`config.mk`:
```
export PLATFORM = asap7
export DESIGN_NAME = interp_upsampler_flat
export DESIGN_NICKNAME = d
export VERILOG_FILES = /design/src/rtl/interp_upsampler_pkg.sv /design/src/rtl/interp_upsampler_if.sv /design/src/rtl/interp_upsampler_phase_cnt.sv /design/src/rtl/interp_upsampler.sv /design/src/flat_wrapper.sv
export SDC_FILE = /design/constraint.sdc
export NUM_CORES = 1
export LEC_CHECK = 0
export ABC_AREA = 0
export BUFFER_PORTS_ARGS = -buffer_cell BUFx4_ASAP7_75t_R
export CORE_AREA = 1 1 5.1 5.3
export CORNER = TC
export CTS_CLUSTER_SIZE = 20
export DETAILED_ROUTE_END_ITERATION = 7
export DIE_AREA = 0 0 6.1 6.3
export PLACE_DENSITY = 0.87
export SKIP_CTS_REPAIR_TIMING = 1
export SLEW_MARGIN = 0
export SYNTH_ARGS = -nofsm -noshare
export SYNTH_HDL_FRONTEND = slang
export SYNTH_SLANG_ARGS = --single-unit
export TNS_END_PERCENT = 20
```
`constraint.sdc`:
```
# times in ps, capacitances in fF
create_clock -name clk -period 570 [get_ports clk]
set_input_delay 57 -clock clk [delete_from_list [all_inputs] [get_ports clk]]
set_output_delay 57 -clock clk [all_outputs]
set_load 5 [all_outputs]
```
`src/rtl/interp_upsampler_pkg.sv`:
```
// rtl/interp_upsampler_pkg.sv - shared FSM state type and parameter range limits for interp_upsampler
package interp_pkg;

    typedef enum logic {
        IDLE = 1'b0,
        EMIT = 1'b1
    } state_t;

    localparam int DATA_W_MIN = 2;
    localparam int DATA_W_MAX = 32;
    localparam int FACTOR_MIN = 2;
    localparam int FACTOR_MAX = 16;

endpackage

```
`src/rtl/interp_upsampler_if.sv`:
```
// rtl/interp_upsampler_if.sv - sample-in / sample-out handshake bundle for interp_upsampler
interface interp_upsampler_if #(
    parameter int DATA_W = 8
);
    logic [DATA_W-1:0] in_data;
    logic              in_valid;
    logic              in_ready;
    logic [DATA_W-1:0] out_data;
    logic              out_valid;
    logic              out_ready;
    logic              out_first;

    modport master (
        output in_data, in_valid, out_ready,
        input  in_ready, out_data, out_valid, out_first
    );

    modport slave (
        input  in_data, in_valid, out_ready,
        output in_ready, out_data, out_valid, out_first
    );
endinterface

```
`src/rtl/interp_upsampler_phase_cnt.sv`:
```
// rtl/interp_upsampler_phase_cnt.sv - modulo-FACTOR phase counter with last-phase flag
module interp_phase_cnt #(
    parameter int FACTOR = 4
) (
    input  logic                      clk,
    input  logic                      reset,
    input  logic                      clr,
    input  logic                      adv,
    output logic [$clog2(FACTOR)-1:0] phase,
    output logic                      last
);
    localparam int PW = $clog2(FACTOR);
    localparam logic [PW-1:0] LAST_PHASE = PW'(FACTOR - 1);

    assign last = (phase == LAST_PHASE);

    // clr wins over adv so a new sample always restarts at phase 0
    always_ff @(posedge clk) begin
        if (!reset) begin
            phase <= '0;
        end else if (clr) begin
            phase <= '0;
        end else if (adv) begin
            phase <= last ? '0 : phase + 1'b1;
        end
    end
endmodule

```
`src/rtl/interp_upsampler.sv`:
```
// rtl/interp_upsampler.sv - 1:FACTOR zero-insert upsampler; INTERP_HOLD_EN adds zero-order-hold mode
module interp_upsampler
    import interp_pkg::*;
#(
    parameter int DATA_W = 8,
    parameter int FACTOR = 4
) (
    input  logic clk,
    input  logic reset,
`ifdef INTERP_HOLD_EN
    input  logic hold_mode,
`endif
    interp_upsampler_if.slave bus
);
    localparam int PW = $clog2(FACTOR);
    localparam logic [PW-1:0] LAST_PHASE = PW'(FACTOR - 1);

    if (DATA_W < DATA_W_MIN || DATA_W > DATA_W_MAX ||
        FACTOR < FACTOR_MIN || FACTOR > FACTOR_MAX) begin : g_param_check
        $error("interp_upsampler: DATA_W or FACTOR out of range");
    end

    state_t            state;
    logic [DATA_W-1:0] sample;
    logic [PW-1:0]     phase;
    logic              last;
    logic              in_xfer;
    logic              out_xfer;
    logic [DATA_W-1:0] fill;

`ifdef INTERP_HOLD_EN
    logic hold_q;
`else
    localparam logic hold_q = 1'b0;
`endif

    assign bus.in_ready = reset && ((state == IDLE) ||
                                    (phase == LAST_PHASE && bus.out_ready));
    assign in_xfer  = bus.in_valid && bus.in_ready;
    assign out_xfer = bus.out_valid && bus.out_ready;
    assign fill     = hold_q ? sample : '0;

    interp_phase_cnt #(.FACTOR(FACTOR)) u_phase (
        .clk   (clk),
        .reset (reset),
        .clr   (in_xfer),
        .adv   (out_xfer),
        .phase (phase),
        .last  (last)
    );

    // A capture on the last-phase transfer takes priority, giving back-to-back samples
    always_ff @(posedge clk) begin
        if (!reset) begin
            state         <= IDLE;
            sample        <= '0;
            bus.out_data  <= '0;
            bus.out_valid <= 1'b0;
            bus.out_first <= 1'b0;
`ifdef INTERP_HOLD_EN
            hold_q        <= 1'b0;
`endif
        end else if (in_xfer) begin
            state         <= EMIT;
            sample        <= bus.in_data;
            bus.out_data  <= bus.in_data;
            bus.out_valid <= 1'b1;
            bus.out_first <= 1'b1;
`ifdef INTERP_HOLD_EN
            hold_q        <= hold_mode;
`endif
        end else if (out_xfer) begin
            bus.out_first <= 1'b0;
            if (last) begin
                state         <= IDLE;
                bus.out_valid <= 1'b0;
                bus.out_data  <= '0;
            end else begin
                bus.out_data  <= fill;
            end
        end
    end
endmodule
```
`src/flat_wrapper.sv`:
```
// flat-port wrapper written by rule: the top's interface ports become plain ports
module interp_upsampler_flat import interp_pkg::*;
#(
    parameter int DATA_W = 8,
    parameter int FACTOR = 4
)
  (clk, reset, bus_in_data, bus_in_valid, bus_out_ready, bus_in_ready, bus_out_data, bus_out_valid, bus_out_first);
  interp_upsampler_if #(.DATA_W(DATA_W)) bus_i ();
  input  logic clk;
  input  logic reset;
  input wire logic [$bits(bus_i.in_data)-1:0] bus_in_data;
  input wire logic [$bits(bus_i.in_valid)-1:0] bus_in_valid;
  input wire logic [$bits(bus_i.out_ready)-1:0] bus_out_ready;
  output wire logic [$bits(bus_i.in_ready)-1:0] bus_in_ready;
  output wire logic [$bits(bus_i.out_data)-1:0] bus_out_data;
  output wire logic [$bits(bus_i.out_valid)-1:0] bus_out_valid;
  output wire logic [$bits(bus_i.out_first)-1:0] bus_out_first;
  assign bus_i.in_data = bus_in_data;
  assign bus_i.in_valid = bus_in_valid;
  assign bus_i.out_ready = bus_out_ready;
  assign bus_in_ready = bus_i.in_ready;
  assign bus_out_data = bus_i.out_data;
  assign bus_out_valid = bus_i.out_valid;
  assign bus_out_first = bus_i.out_first;
  interp_upsampler #(.DATA_W(DATA_W), .FACTOR(FACTOR)) u_core (.clk(clk), .reset(reset), .bus(bus_i));
endmodule
```
==> impl_metrics.tcl, run 1 <==
set metrics [dict create \
    post-place-ws_ps 332 \
    clock_latency_ps 41 \
    cts-root-to-sink-buffers 2 \
    die_w_um 6.10 \
    maxSlewHeadroom 0.843 \
    fin_worst_skew_ps 2.65 \
    area_growth_pct 39.0 \
    critPathMaxStageDelay_ps 67 \
    whs_path_depth 2 \
    rows 15 \
    cts_inserted_buffers 3 \
    wl_m2_um 52 \
    fin_nets 99 \
    core_area_sq_um 16.4 \
    power.leakage_uw 0.0107 \
    gp_congestion 0.458 \
    cp-start-kind "register" \
    synth_area_sq_um 8.11 \
    path_max_fanout 12 \
    crit_type "register to output pin" \
    synth-seq-cells 12 \
    fin_util 0.687 \
    p_per_area_nw_per_um2 5230 \
    finalHoldViolCount 0 \
    drc 0 \
    rsz0062_at_grt "no" \
    arrival_ps 226 \
    timing.rr.end "u_core.u_phase.phase[0]$_SDFFE_PP0P_" \
    worst_ir_drop_vdd_v 0.00127 \
    multiInputGateArea_sq_um 3.79 \
    track_usage 0.0528 \
    reg2reg_slack_ps 354 \
    grt_pass1_vias 640 \
    maxUsedRoutingLayer "M5" \
    start_util 0.494 \
    wl_m4_um 13 \
    syn_nets 75 \
    max_cap_violations 0 \
    vias_per_cell 5.43 \
    finalSetupTns_ps 0 \
    drtAntennaViolNets 0 \
    num_vias 630 \
    crit_path_cell_trace "NOR2x1 -> AO21x2 -> AND2x2 -> BUFx4" \
    dieArea_sq_um 38.4 \
    ys_warn_count 1 \
    worstReg2RegStart "u_core.u_phase.phase[0]$_SDFFE_PP0P_" \
    port_buffers 22 \
    slew_viol_final 0 \
    clock.fmax_mhz 3540 \
    htree_levels 1 \
    clock_sinks 12 \
    wl_per_cell_um 1.29 \
    post-route-period-util 0.496 \
    drive_gt1_frac 0.570 \
    postSynthAreaPerCell_sq_um 0.129 \
    timing.hold.worst_endpoint "u_core.u_phase.phase[0]$_SDFFE_PP0P_" \
    postLayoutSetupSlackWorst_ps 287 \
    io_pins 23 \
    dpl.hpwl_um 117 \
    insertedDiodeCount 0 \
    setup_viol 0 \
    cts-root-buf "BUFx2" \
    synth_top_area_cell "DFFHQNx1" \
    tightestPinTransition_ps 50.4 \
    synthTopCellsByArea "DFFHQNx1 (43%), AO21x2 (10%), AND2x2 (9.7%), AND4x1 (8.8%), INVx1 (6.5%)" \
    regArea_sq_um 3.50 \
    cts.clk_slew.worst_paths_ps 24 \
    crit_buf_inv 1 \
    cts_tree "done" \
    critPathCaptureType "output pin" \
    fin_crit_ps 283 \
    grt_first_pass_wirelength_um 257 \
    slowest_stage "DFFHQNx1" \
    synth_sequential_area_ratio 0.432 \
    required_ps 513 \
    status "finished, final reports clean" \
    drtPass1Iterations 2 \
    grt_max_degree 16 \
    drt_wl_total_um 150 \
    overflow 0 \
    hp-start "reset" \
    drt_iter0_drc 4 \
    whs_ps 51.2 \
    die_h_um 6.30 \
    hold_class "input port to register" \
    dr_wl_m3_um 71 \
    synth_top_area_share 0.432 \
    syn_inst 63 \
    ys_types 17 \
    fillers 100 \
    worst-r2r-cell-count 4 \
    crit_family "flip-flops" \
]
==> cells in the mapped netlist <==
cell / number
AND2x2: 9
AND3x1: 1
AND4x1: 7
AND4x2: 2
AO21x1: 1
AO21x2: 8
AO32x1: 1
BUFx2: 2
BUFx6f: 1
DFFHQNx1: 12
INVx1: 12
NAND3x2: 1
NOR2x1: 1
OA21x2: 2
OAI21x1: 1
OR3x1: 1
XOR2x2: 1
==> metrics by stage <==
step                instance area (sq um)  total power, uW  cells
global route                         11.3             60.3    116
global placement                     10.9             42.6    112
detailed placement                   10.9             42.7    112
floorplan                            8.11             37.6     63
finish                               11.3             58.9    116
CTS                                  11.3             59.0    116
==> worst register-to-register path: cells and delay by family (launching register included) <==
kind / cells / stage delay, ps
AOI/OAI and AO/OA: 1 / 42
DFF: 1 / 67
and+or+nand+nor: 3 / 98
==> where the power goes <==
part / switching (uW) / leakage [uW] / internal (uW) / total, uW
combinational: 7.09 / 0.00766 / 7.08 / 14.2
sequential: 0.746 / 0.00269 / 26.7 / 27.5
clock: 8.69 / 0.000341 / 8.59 / 17.3
total: 16.5 / 0.0107 / 42.4 / 58.9
==> logic make-up (layout without fill, tap and decap cells) <==
group	Yosys count	count (layout)	synth area share
flip-flops	12	12	0.432
buffers and inverters	15	38	0.101
XOR/XNOR	1	1	0.0198
AND/OR/NAND/NOR	22	22	0.282
AO/OA/AOI/OAI	13	13	0.165
==> state kept, by name (all words and copies together), names as in the netlist <==
signal / flops
u_core.u_phase.phase: 2
u_core.bus.out_valid: 1
u_core.bus.out_first: 1
u_core.bus.out_data: 8
==> area by class of cell <==
type,count,area share
repair buffers,22,0.199
inverters,12,0.0466
clock buffers,4,0.0298
well taps,30,0.0776
multi-input cells,36,0.336
flip-flops and latches,12,0.310
==> cells in the final DEF, fill, tap and decap left out <==
master    count
BUFx4        22
INVx1        12
DFFHQNx1     12
AND2x2        9
AO21x2        8
AND4x1        7
BUFx2         3
OA21x2        2
AND4x2        2
NOR2x1        1
NAND3x2       1
OR3x1         1
OAI21x1       1
XOR2x2        1
AND3x1        1
AO32x1        1
AO21x1        1
BUFx4f        1
==> worst max-delay path by stage <==
stage / cells past startpoint / to / slack [ps] / from
floorplan: 4 / bus_in_ready / 358 / u_core.u_phase.phase[0]$_SDFFE_PP0P_
global placement: 4 / bus_in_ready / 332 / bus_out_ready
detailed placement: 4 / bus_in_ready / 332 / bus_out_ready
CTS: 4 / bus_in_ready / 288 / u_core.u_phase.phase[0]$_SDFFE_PP0P_
global route: 4 / bus_in_ready / 281 / u_core.u_phase.phase[0]$_SDFFE_PP0P_
finish: 4 / bus_in_ready / 287 / u_core.u_phase.phase[0]$_SDFFE_PP0P_
==> metal layers <==
metal  vias to the layer above  global-route usage
M1                         254                   -
M2                         322               0.102
M3                          38              0.0985
M4                          16              0.0229
M5                           0              0.0370
M6                           0                   0
M7                           -                   0
(Power assumes the default switching activity.)
==> inputs of run 2 (changes only) <==
ABC_AREA = 1   (was 0)
CORE_AREA = default   (was 1 1 5.1 5.3)
CORE_UTILIZATION = 48   (was default)
DIE_AREA = default   (was 0 0 6.1 6.3)
PLACE_DENSITY = 0.85   (was 0.87)
clock period = 286 ps   (was 570 ps; I/O delays follow)
==> impl_metrics.tcl, run 2 <==
set metrics [dict create \
    synthTopCellsByArea "DFFHQNx1 (43%), NAND2x1 (21%), AOI21x1 (14%), INVx1 (6.0%), AND2x2 (3.3%)" \
    synth_top_area_share 0.434 \
    regMostFlops "u_core.bus.out_data" \
    fin_worst_skew_ps 1.74 \
    track_usage 0.0567 \
    clock_latency_ps 40 \
    drtPass1Iterations 2 \
    cts.clk_slew.worst_paths_ps 21 \
    fin_crit_ps 221 \
    grt_first_pass_wirelength_um 248 \
    grt_pass1_vias 631 \
    crit_family "flip-flops" \
    ys_types 12 \
    start_util 0.527 \
    p_sw_uw 30.2 \
    crit_path_cell_trace "NOR2x1 -> NAND2x1 -> AOI21x1 -> BUFx4" \
    postLayoutSetupSlackWorst_ps 65.4 \
    worst-r2r-cell-count 6 \
    setup_viol 0 \
    syn_inst 65 \
    postSynthAreaPerCell_sq_um 0.124 \
    die_w_um 6.10 \
    area_growth_pct 40.7 \
    drc 0 \
    insertedDiodeCount 0 \
    cell_internal_pwr_uw 73.9 \
    clkPwrFrac 0.251 \
    reg_top3 "u_core.bus.out_data (8), u_core.u_phase.phase (2)" \
    cts-root-buf "BUFx2" \
    gp_congestion 0.477 \
    path_max_fanout 4 \
    clock.fmax_mhz 4530 \
    synthTopCellsByCount "NAND2x1 (19), DFFHQNx1 (12), INVx1 (11), AOI21x1 (10), AND2x2 (3)" \
    crit_buf_inv 1 \
    status "finished, final reports clean" \
    largest_reg_flops 8 \
    final_cell_mix "BUFx4 (22), NAND2x1 (19), DFFHQNx1 (12), INVx1 (11), AOI21x1 (10)" \
    cts-root-to-sink-buffers 2 \
    drt_wl_total_um 144 \
    synth_sequential_area_ratio 0.434 \
    overflow 0 \
    cts_tree "done" \
    required_ps 257 \
    post-place-ws_ps 74.0 \
    post-route-period-util 0.771 \
    p_per_area_nw_per_um2 9180 \
    comb_power_share 0.235 \
    fin_nets 104 \
    slowest_stage "DFFHQNx1" \
    arrival_ps 192 \
    rows 14 \
    ys_warn_count 1 \
    instances_no_fill 118 \
    async_flop_share 0 \
    cp-start-kind "register" \
    slew_viol_final 0 \
    drtAntennaViolNets 0 \
    drive_gt1_frac 0.344 \
    finalSetupTns_ps 0 \
    switching_share 0.290 \
    final_common_cell "BUFx4" \
    ys.flop_type "DFFHQNx1" \
    max_cap_violations 0 \
    wl_per_cell_um 1.22 \
    synth_most_common_cell "NAND2x1" \
    die_h_um 6.10 \
    worst_ir_drop_vdd_v 0.00236 \
    grt_max_degree 11 \
    maxSlewHeadroom 0.730 \
    clock_sinks 12 \
    critPathMaxStageDelay_ps 61 \
    vias_per_cell 4.89 \
    cp.depth 4 \
    power.leakage_uw 0.0104 \
    io_pins 23 \
    htree_levels 1 \
    whs_ps 18.0 \
    num_vias 577 \
    dpl.hpwl_um 117 \
    port_buffers 22 \
    rsz0062_at_grt "no" \
    syn_nets 77 \
    synth_top_area_cell "DFFHQNx1" \
    synth-seq-cells 12 \
    core_area_sq_um 15.3 \
    tightestPinTransition_ps 86.3 \
    dp.cells 115 \
    hold_class "input port to register" \
    finalPower_uw 104 \
    finalHoldViolCount 0 \
    p_seq_frac 0.514 \
    whs_path_depth 3 \
    drt_iter0_drc 2 \
    crit_type "register to output pin" \
    cts_inserted_buffers 3 \
    dieArea_sq_um 37.2 \
    synth_area_sq_um 8.06 \
    critPathCaptureType "output pin" \
]
==> run 2: power by group through the flow <==
stage | clock network [uW] | logic, uW | registers, uW
2_1_floorplan | 0 | 14.5 | 55.4
3_3_place_gp | 0 | 24.3 | 55.4
3_5_place_dp | 0 | 24.6 | 55.5
4_1_cts | 26.6 | 24.7 | 53.5
5_1_grt | 27.8 | 25.5 | 53.6
6_report | 26.1 | 24.4 | 53.5
==> run 2: kinds of logic (layout without fill, tap and decap cells) <==
logic type	Yosys count	in the layout	synth area share
simple gates	27	27	0.295
buf+inv	13	38	0.0850
compound gates	12	12	0.166
flops	12	12	0.434
xor+xnor	1	1	0.0199
==> run 2: area by class of cell <==
type | count | area (sq um)
inverters | 13 | 0.685
multi-input cells | 40 | 3.88
clock buffers | 3 | 0.219
well taps | 28 | 0.816
repair buffers | 22 | 2.25
flip-flops and latches | 12 | 3.50
fillers | 86 | 3.97
==> run 2: final timing paths <==
check | from | end | slack, ps
worst min register to register | u_core.bus.out_first$_SDFFE_PN0P_ | u_core.bus.out_first$_SDFFE_PN0P_ | 66
worst min-delay path | bus_in_data[1] | u_core.bus.out_data[1]$_SDFFE_PN0P_ | 18
worst max-delay path | u_core.u_phase.phase[1]$_SDFFE_PP0P_ | bus_in_ready | 65
worst max register to register | u_core.u_phase.phase[1]$_SDFFE_PP0P_ | u_core.bus.out_data[4]$_SDFFE_PN0P_ | 77
==> run 2: tightest hold or removal path, delay by kind of cell <==
kind / cells / cell delay (ps)
compound gates: 1 / 10
buf+inv: 1 / 22
simple gates: 1 / 12
==> run 2: per-layer routing <==
layer  vias up  wire (um)  track usage
M6           0          0            0
M7           -          0            0
M3          31         63       0.0979
M1         249          -            -
M4          17         12       0.0213
M5           0         14       0.0534
M2         280         53        0.111
==> run 2: metrics by stage <==
stage	utilization	area, sq um
2_1_floorplan	-	8.06
3_3_place_gp	0.727	11.1
3_5_place_dp	0.727	11.1
4_1_cts	0.741	11.3
5_1_grt	0.741	11.3
6_report	0.741	11.3
==> inputs of run 3 (changes only) <==
CORE_UTILIZATION = 43   (was 48)
PLACE_DENSITY = 0.81   (was 0.85)
clock period = 200 ps   (was 286 ps; I/O delays follow)
==> impl_metrics.tcl, run 3 (synthesis gave the netlist of run 2 again) <==
set metrics [dict create \
    critPathCaptureType "output pin" \
    timing.rr.end "u_core.bus.out_data[1]$_SDFFE_PN0P_" \
    hold_class "input port to register" \
    final_common_cell "BUFx4" \
    core_area_sq_um 17.3 \
    slowest_stage "DFFHQNx1" \
    clock_latency_ps 40 \
    cts-root-to-sink-buffers 2 \
    timing.hold.worst_endpoint "u_core.bus.out_data[5]$_SDFFE_PN0P_" \
    track_usage 0.0442 \
    switching_share 0.286 \
    reg2reg_slack_ps -10 \
    io_pins 23 \
    crit_buf_inv 2 \
    vias_per_cell 4.85 \
    critPathMaxStageDelay_ps 60 \
    dp.cells 119 \
    drc 0 \
    path_max_fanout 2 \
    worst_ir_drop_vdd_v 0.00423 \
    tightestPinTransition_ps 37.7 \
    drtAntennaViolNets 0 \
    regMostFlops "u_core.bus.out_data" \
    cp-start-kind "register" \
    start_util 0.467 \
    setup_viol 9 \
    crit_family "flip-flops" \
    fin_worst_skew_ps 3.02 \
    drt_wl_total_um 133 \
    finalPower_uw 152 \
    post-route-period-util 1.08 \
    overflow 0 \
    worstReg2RegStart "u_core.u_phase.phase[1]$_SDFFE_PP0P_" \
    whs_ps 8.62 \
    largest_reg_flops 8 \
    violations "setup timing" \
    fillers 98 \
    crit_type "register to output pin" \
    cts-root-buf "BUFx2" \
    reg_top3 "u_core.bus.out_data (8), u_core.u_phase.phase (2)" \
    crit_path_cell_trace "NOR2x1 -> NAND2x1 -> AOI21x1 -> BUFx3 -> BUFx6f" \
    fin_nets 107 \
    dieArea_sq_um 40.1 \
    p_sw_uw 43.4 \
    comb_power_share 0.253 \
    worst-r2r-cell-count 8 \
    required_ps 180 \
    power.leakage_uw 0.0111 \
    finalHoldViolCount 0 \
    cts_inserted_buffers 3 \
    wl_per_cell_um 1.08 \
    clock.fmax_mhz 4640 \
    fin_crit_ps 215 \
    postLayoutSetupSlackWorst_ps -15.3 \
    max_cap_violations 0 \
    rsz0062_at_grt "yes" \
    port_buffers 22 \
    gp_congestion 0.482 \
    die_h_um 6.33 \
    area_growth_pct 47.4 \
    drive_gt1_frac 0.376 \
    insertedDiodeCount 0 \
    instances_no_fill 123 \
    arrival_ps 195 \
    clkPwrFrac 0.242 \
    grt_first_pass_wirelength_um 226 \
    p_seq_frac 0.505 \
    rows 15 \
    drt_iter0_drc 4 \
    clock_sinks 12 \
    drtPass1Iterations 2 \
    finalSetupTns_ps -86.5 \
    p_per_area_nw_per_um2 12800 \
    htree_levels 1 \
    grt_max_degree 11 \
    maxSlewHeadroom 0.882 \
    status "complete, but fails checks" \
    grt_pass1_vias 619 \
    cell_internal_pwr_uw 108 \
    slew_viol_final 0 \
    cts_tree "done" \
    whs_path_depth 3 \
    cts.clk_slew.worst_paths_ps 22 \
    die_w_um 6.33 \
    hp-start "bus_in_data[5]" \
    final_cell_mix "BUFx4 (21), NAND2x1 (18), DFFHQNx1 (12), INVx1 (11), AOI21x1 (10)" \
    num_vias 596 \
    dpl.hpwl_um 110 \
]
==> run 3: worst max-delay path by stage <==
stage	start	endpoint	slack (ps)	depth (start not counted)
after floorplan	u_core.u_phase.phase[1]$_SDFFE_PP0P_	u_core.bus.out_data[0]$_SDFFE_PN0P_	-19	6
after global placement	u_core.u_phase.phase[1]$_SDFFE_PP0P_	u_core.bus.out_data[6]$_SDFFE_PN0P_	5	6
after detailed placement	u_core.u_phase.phase[1]$_SDFFE_PP0P_	u_core.bus.out_data[3]$_SDFFE_PN0P_	1	6
after CTS	u_core.u_phase.phase[1]$_SDFFE_PP0P_	bus_in_ready	-27	5
after global routing	u_core.u_phase.phase[0]$_SDFFE_PP0P_	bus_in_ready	-24	5
final	u_core.u_phase.phase[0]$_SDFFE_PP0P_	bus_in_ready	-15	5
==> run 3: layout make-up <==
class | instances | area, sq um | area share
Clock buffer | 3 | 0.219 | 0.0184
Inverter | 13 | 0.685 | 0.0577
Multi-Input combinational cell | 40 | 3.99 | 0.336
Sequential cell | 12 | 3.50 | 0.294
Tap cell | 30 | 0.875 | 0.0736
Timing Repair Buffer | 25 | 2.61 | 0.220
==> run 3: stage by stage <==
stage / instance area, sq um / worst slack (ps) / util
after global routing: 11.9 / -23.9 / 0.688
after global placement: 11.4 / 4.99 / 0.661
final: 11.9 / -15.3 / 0.688
after detailed placement: 11.4 / 1.50 / 0.661
after floorplan: 8.06 / -19.1 / -
after CTS: 11.6 / -27.1 / 0.673
==> run 3: worst min-delay path: cells and delay by family <==
kind,cells,cell delay [ps]
buffers and inverters,1,22
AND/OR/NAND/NOR,1,13
AO/OA/AOI/OAI,1,10
==> run 3: power groups by stage <==
stage	Combinational, uW	Sequential (uW)	Clock, uW
3_5_place_dp	37.0	79.3	0
2_1_floorplan	20.7	79.2	0
6_report	38.5	76.6	36.8
4_1_cts	37.1	76.6	37.2
5_1_grt	39.9	76.7	39.2
3_3_place_gp	36.9	79.3	0
==> run 3: metal layers <==
layer | wire length (um) | vias to the layer above | global-route usage
M1 | - | 255 | -
M2 | 49 | 287 | 0.0799
M3 | 59 | 36 | 0.0821
M4 | 13 | 18 | 0.0330
M5 | 11 | 0 | 0.0242
M6 | 0 | 0 | 0
M7 | 0 | - | 0
